File: src/rtl/spatz_boot_sequencer.sv
// Boot sequencer: waits a settle time, writes the latched entry point to the boot-control
// register over reqrsp, then pulses debug_req_o. Define SPATZ_BOOT_TIMEOUT_EN for a response timeout.
module spatz_boot_sequencer #(
  parameter int unsigned              AddrWidth     = 48,
  parameter int unsigned              DataWidth     = 64,
  parameter int unsigned              NumCores      = 1,
  parameter logic [AddrWidth-1:0]     BootCtrlAddr  = '0,
  parameter int unsigned              SettleCycles  = 1000,
  parameter int unsigned              WakeCycles    = 1,
  parameter int unsigned              TimeoutCycles = 4096
) (
  input  logic                   clk_i,
  input  logic                   rst_ni,
  input  logic                   start_i,
  input  logic [31:0]            entry_point_i,
  output logic [AddrWidth-1:0]   q_addr_o,
  output logic [DataWidth-1:0]   q_data_o,
  output logic                   q_write_o,
  output logic [DataWidth/8-1:0] q_strb_o,
  output logic                   q_valid_o,
  input  logic                   q_ready_i,
  input  logic                   p_valid_i,
  input  logic                   p_error_i,
  output logic                   p_ready_o,
  output logic [NumCores-1:0]    debug_req_o,
  output logic                   busy_o,
  output logic                   done_o,
  output logic                   error_o
);

  // One counter serves settle, wake and timeout phases, so it is sized for the largest.
  localparam int unsigned SettleWake = (SettleCycles > WakeCycles) ? SettleCycles : WakeCycles;
  localparam int unsigned CntMax     = (TimeoutCycles > SettleWake) ? TimeoutCycles : SettleWake;
  localparam int unsigned CntWidth   = (CntMax > 1) ? $clog2(CntMax) : 1;

  typedef enum logic [2:0] {
    IDLE   = 3'd0,
    SETTLE = 3'd1,
    REQ    = 3'd2,
    RESP   = 3'd3,
    WAKE   = 3'd4,
    DONE   = 3'd5,
    ERROR  = 3'd6
  } state_e;

  state_e              state_q;
  logic [CntWidth-1:0] cnt_q;
  logic [31:0]         entry_q;

  // NOTE: every output is a register updated on the transition into the state that
  // asserts it, so no input ever reaches an output combinationally. All state uses <=
  // so every branch sees the pre-edge values regardless of statement order.
  always_ff @(posedge clk_i or negedge rst_ni) begin
    if (!rst_ni) begin
      state_q     <= IDLE;
      cnt_q       <= '0;
      entry_q     <= '0;
      q_addr_o    <= '0;
      q_data_o    <= '0;
      q_write_o   <= 1'b0;
      q_strb_o    <= '0;
      q_valid_o   <= 1'b0;
      p_ready_o   <= 1'b0;
      debug_req_o <= '0;
      busy_o      <= 1'b0;
      done_o      <= 1'b0;
      error_o     <= 1'b0;
    end else begin
      unique case (state_q)
        IDLE: begin
          if (start_i) begin
            entry_q <= entry_point_i;
            cnt_q   <= CntWidth'(SettleCycles - 1);
            busy_o  <= 1'b1;
            state_q <= SETTLE;
          end
        end

        SETTLE: begin
          if (cnt_q == '0) begin
            q_valid_o <= 1'b1;
            q_addr_o  <= BootCtrlAddr;
            q_data_o  <= DataWidth'(entry_q);
            q_write_o <= 1'b1;
            q_strb_o  <= '1;
            state_q   <= REQ;
          end else begin
            cnt_q <= cnt_q - 1'b1;
          end
        end

        // q_valid_o is high throughout REQ, so q_ready_i alone completes the handshake.
        REQ: begin
          if (q_ready_i) begin
            q_valid_o <= 1'b0;
            q_addr_o  <= '0;
            q_data_o  <= '0;
            q_write_o <= 1'b0;
            q_strb_o  <= '0;
            p_ready_o <= 1'b1;
`ifdef SPATZ_BOOT_TIMEOUT_EN
            cnt_q     <= CntWidth'(TimeoutCycles - 1);
`endif
            state_q   <= RESP;
          end
        end

        RESP: begin
          if (p_valid_i) begin
            p_ready_o <= 1'b0;
            if (p_error_i) begin
              busy_o  <= 1'b0;
              error_o <= 1'b1;
              state_q <= ERROR;
            end else begin
              debug_req_o <= '1;
              cnt_q       <= CntWidth'(WakeCycles - 1);
              state_q     <= WAKE;
            end
`ifdef SPATZ_BOOT_TIMEOUT_EN
          end else if (cnt_q == '0) begin
            p_ready_o <= 1'b0;
            busy_o    <= 1'b0;
            error_o   <= 1'b1;
            state_q   <= ERROR;
          end else begin
            cnt_q <= cnt_q - 1'b1;
          end
`else
          end
`endif
        end

        WAKE: begin
          if (cnt_q == '0) begin
            debug_req_o <= '0;
            busy_o      <= 1'b0;
            done_o      <= 1'b1;
            state_q     <= DONE;
          end else begin
            cnt_q <= cnt_q - 1'b1;
          end
        end

        // Terminal states hold until start_i drops, so a held start never re-boots.
        DONE, ERROR: begin
          if (!start_i) begin
            done_o  <= 1'b0;
            error_o <= 1'b0;
            state_q <= IDLE;
          end
        end

        default: state_q <= IDLE;
      endcase
    end
  end

endmodule

File: config.mk
export PLATFORM = asap7
export DESIGN_NAME = spatz_boot_sequencer
export DESIGN_NICKNAME = d
export VERILOG_FILES = /design/src/rtl/spatz_boot_sequencer.sv
export SDC_FILE = /design/constraint.sdc
export NUM_CORES = 1
export LEC_CHECK = 0
export BUFFER_PORTS_ARGS = -buffer_cell BUFx2_ASAP7_75t_R
export CAP_MARGIN = 15
export CORE_ASPECT_RATIO = 1.1
export CORE_MARGIN = 1
export CORE_UTILIZATION = 27
export CORNER = TC
export CTS_CLUSTER_DIAMETER = 15
export DETAILED_ROUTE_END_ITERATION = 12
export PLACE_DENSITY = 0.53
export SYNTH_ARGS = -nofsm -noshare
export SYNTH_HDL_FRONTEND = slang
export SYNTH_SLANG_ARGS = --single-unit
File: constraint.sdc
# times in ps, capacitances in fF
create_clock -name clk_i -period 940 [get_ports clk_i]
set_input_delay 47 -clock clk_i [delete_from_list [all_inputs] [get_ports clk_i]]
set_output_delay 47 -clock clk_i [all_outputs]
set_load 10 [all_outputs]
==> summary by stage <==
Placement
The placer congestion estimate is 0.539. Detailed placement finished with a half-perimeter wire length of 986 um. The count of buffers from port buffering is 84.

Worst hold path
The type of the tightest min-delay check is in2reg. Counting instances, the worst hold path has a depth of 2.

STA
The minimum period implied by the final worst setup slack is 421 ps. The part of the cycle the worst path needs is 44.8%. For the final database, setup skew stands at 6.49 ps. The final number of hold-violating endpoints was 0. Timing would allow up to 2380 MHz. Setup repair after global routing left no endpoint under its margin. The count of pins over their slew limit was 0. The count of final setup violators is 0. At the pin with the least slew margin, the transition time is 231 ps. Headroom to the max-slew limit came out at 27.8%. Adding up every negative setup slack in the final design gives 0 ps.

Pwr
The combinational cell fraction of total power is 47.6%. Per report_power, the clock group accounts for 13.9% of the total. The switching part of the total power is 47.5%. The internal cell power is 262 uW.

The ratio of total power to cell area is 6470 nW/um2. The portion of total power attributed to sequential cells is 38.6%. The peak supply drop is 1.23 mV. In this run the power spent charging and discharging nets is 236 uW. In this run the static leakage power is 0.0470 uW.

Die
The initial utilization of the core area, before any placement, comes to 27.7%. The initialized floorplan defines 59 standard-cell rows. The number of ports placed on the die boundary is 165. The die covers 306 um2. The die extent in x is 16.8 um. After floorplanning, the core was sized to cover 234 um2. The floorplan step set the die height to 18.2 um.

Synth
Summing the areas of all compound-gate instances in the mapped netlist gives 20.2% of the synthesized area. The most used flip-flop cell after synthesis is DFFASRHQNx1_ASAP7_75t_R. After synthesis, the largest area contributor takes up 49.8% of total cell area.

In this run the mean area of a mapped cell was 0.145 um2. The largest area contributor in the synthesized netlist is DFFASRHQNx1_ASAP7_75t_R. The synthesized netlist devotes 0% of its cell area to adder and majority cells. Yosys attributes the largest share of cell area to DFFASRHQNx1_ASAP7_75t_R, BUFx2_ASAP7_75t_R, OAI22x1_ASAP7_75t_R.

For this run, the number of Yosys warnings is 1. The synthesized netlist devotes 0.495% of its cell area to XOR and XNOR gates. The most common cell in the netlist is BUFx2_ASAP7_75t_R. The distinct cell type count of the synthesized netlist is 37. After synthesis, the share of flip-flops with an asynchronous set or reset is 100%. In the synthesized netlist, the cells that appear most often are BUFx2_ASAP7_75t_R, DFFASRHQNx1_ASAP7_75t_R, INVx1_ASAP7_75t_R. By area, the combinational part of the netlist is dominated by compound AO/OA/AOI/OAI gates. The number of standard cells after synthesis is 446. The synthesized flop and latch total is 85. The synthesized netlist devotes 11.7% of its cell area to simple gates.

The post-synthesis instance area is 64.8 um2. Of the synthesized area, sequential elements account for 49.8%.

GRT
The via count of the first global-routing pass came to 4,234. After global routing the overflow that remains totals 0. Entering global routing, the biggest net connects 55 pins. Global routing consumed, over all layers together, 5.23% of the routing resources. The global-route wire length before repair is 2090 um.

Cells and area
The combined flip-flop and latch cell area is 32.2 um2. The layout cell share with drive strength beyond 1 is 25.4%. The multi-input combinational cells in the finished layout cover a total of 21.0 um2. At the end of the flow, the number of nets in the layout was 667. The number of filler cells placed in the layout is 1,177.

Once layout is complete, the utilization of the core stands at 32.9%. Relative to the synthesized area, the layout overhead comes to 18.8%. The number of inserted diodes is 0.

Routing
In this run the remaining antenna-violating nets after routing total 0. For this block, the initial DRC count from the detailed router was 69. The aggregate routed wire length is 1320 um. The wire length the detailed router placed on M2 is 472 um. Before antenna repair, the detailed router went through 3 iterations. Using the TritonRoute via totals, the vias-per-cell ratio works out to 5.73. After detailed routing, the average wire length per cell comes to 1.75 um. The final route contains 4,308 vias.

After detailed routing, the M3 layer carries 642 um of wire. Wire segments on M4 add up to 102 um in the final route. After detailed routing, the number of remaining DRC violations is 0.

Job
The max-capacitance violation count is 0.

Clock network
Gates resized during post-CTS repair numbered 0. TritonCTS created 9 clock buffers. TritonCTS built the clock tree. Clock tree synthesis found a total of 85 sinks. The clock reaches the later pin of the worst-skew pair after 67 ps. The H-tree was split into 3 levels. The CTS root buffer is BUFx4_ASAP7_75t_R. The largest buffer count on any clock path is 2. The clock transition at the registers of the reported paths is 29 ps. Buffers added to address setup during post-CTS repair amount to 0.

Worst setup path
Along the worst path, the maximum fanout reaches 23. For the worst setup path, the data required time is 983 ps. The logic depth of the worst register-to-register path is 6. The critical path data arrival time is 464 ps.

The endpoint class of the critical path is a flip-flop. The worst setup path is of the reg2reg kind. The element type at the critical path start is a flip-flop.

Outcome
The run finished with clean final reports.
stage by stage:
| stage | total power (uW) | hold WS, ps | instances | setup slack (ps) | area, um2 |
|---|---|---|---|---|---|
| detailed placement | 430 | 57.7 | 702 | 529 | 72.6 |
| floorplan | 409 | 25.8 | 609 | 629 | 71.9 |
| global placement | 428 | 57.3 | 702 | 536 | 72.6 |
| global route | 516 | 1.48 | 752 | 507 | 76.9 |
| CTS | 501 | 0.506 | 749 | 523 | 76.7 |
| finish | 498 | 3.70 | 752 | 519 | 76.9 |
power by group through the flow:
stage	clock network [uW]	registers [uW]	logic (uW)
2_1_floorplan	0	182	227
3_3_place_gp	0	195	233
3_5_place_dp	0	195	235
4_1_cts	71.1	192	238
5_1_grt	73.8	195	247
6_report	69.1	192	237
final timing paths:
| kind | startpoint | endpoint | slack, ps |
|---|---|---|---|
| worst max-delay path | cnt_q[0] | q_data_o[6] | 519 |
| worst min-delay path | p_valid_i | debug_req_o | 4 |
| worst max register to register | cnt_q[0] | q_data_o[6] | 519 |
| worst min register to register | entry_q[12] | q_data_o[12] | 54 |
| max in group asynchronous | rst_ni | entry_q[31] | 789 |
| min in group asynchronous | rst_ni | state_q[1] | 14 |
layout by cell type, fill, tap and decap left out, types with 2 or more instances in the layout:
| cell type | netlist | routed |
|---|---|---|
| AOI21x1_ASAP7_75t_R | 8 | 8 |
| NOR2x1_ASAP7_75t_R | 39 | 39 |
| AND3x1_ASAP7_75t_R | 7 | 7 |
| BUFx3_ASAP7_75t_R | 2 | 4 |
| AND4x1_ASAP7_75t_R | 4 | 4 |
| INVx3_ASAP7_75t_R | 0 | 2 |
| OAI22x1_ASAP7_75t_R | 32 | 32 |
| AND2x2_ASAP7_75t_R | 5 | 5 |
| AND5x1_ASAP7_75t_R | 2 | 2 |
| AO21x1_ASAP7_75t_R | 43 | 43 |
| AOI221x1_ASAP7_75t_R | 3 | 3 |
| AOI22x1_ASAP7_75t_R | 2 | 2 |
| AO32x1_ASAP7_75t_R | 3 | 3 |
| OR4x1_ASAP7_75t_R | 3 | 3 |
| OA21x2_ASAP7_75t_R | 2 | 2 |
| TIEHIx1_ASAP7_75t_R | 1 | 85 |
| DFFASRHQNx1_ASAP7_75t_R | 85 | 85 |
| OA211x2_ASAP7_75t_R | 9 | 9 |
| BUFx4_ASAP7_75t_R | 0 | 9 |
| OAI21x1_ASAP7_75t_R | 6 | 6 |
| TIELOx1_ASAP7_75t_R | 1 | 80 |
| OR3x1_ASAP7_75t_R | 5 | 5 |
| BUFx10_ASAP7_75t_R | 0 | 2 |
| NAND2x1_ASAP7_75t_R | 9 | 9 |
| BUFx2_ASAP7_75t_R | 102 | 117 |
| INVx1_ASAP7_75t_R | 53 | 53 |
sequential cells by signal (all words and copies together) (netlist names):
signal,flops
state_q,3
entry_q,32
cnt_q,12
error_o,1
p_ready_o,1
busy_o,1
done_o,1
debug_req_o,1
q_data_o,32
q_strb_o,1
kinds of logic after synthesis:
logic type                count (synthesis)
and+or+nand+nor                          80
xor gates and xnor gates                  2
AOI/OAI and AO/OA                       111
DFF                                      85
other                                     2
buffers and inverters                   166
what timing repair did:
action,CTS,global route
hold buffers,31,3
endpoints found under the setup margin,0,0
endpoints found under the hold margin,61,4
area by class of cell:
class / count / area share, %
Timing Repair Buffer: 121 / 11.5
Tie cell: 165 / 9.38
Inverter: 54 / 3.09
Sequential cell: 85 / 41.9
Clock inverter: 4 / 0.436
Multi-Input combinational cell: 193 / 27.2
Tap cell: 118 / 4.47
Clock buffer: 12 / 1.95
critical path: stages (launching register included):
cell and delay [ps]:
DFFASRHQNx1_ASAP7_75t_R 90, AND5x2_ASAP7_75t_R 56, AND4x2_ASAP7_75t_R 49, INVx2_ASAP7_75t_R 12, OR4x1_ASAP7_75t_R 82, BUFx3_ASAP7_75t_R 66
OAI22x1_ASAP7_75t_R 26
routing by layer:
| layer | vias up | part of all wire [%] | GRT usage, % |
|---|---|---|---|
| M1 | 1585 | - | - |
| M2 | 2338 | 36 | 10.3 |
| M3 | 262 | 49 | 10.4 |
| M4 | 123 | 7.8 | 2.02 |
| M5 | 0 | 7.5 | 3.03 |
| M6 | 0 | 0 | 0 |
| M7 | - | 0 | 0 |
(Power assumes the default switching activity.)
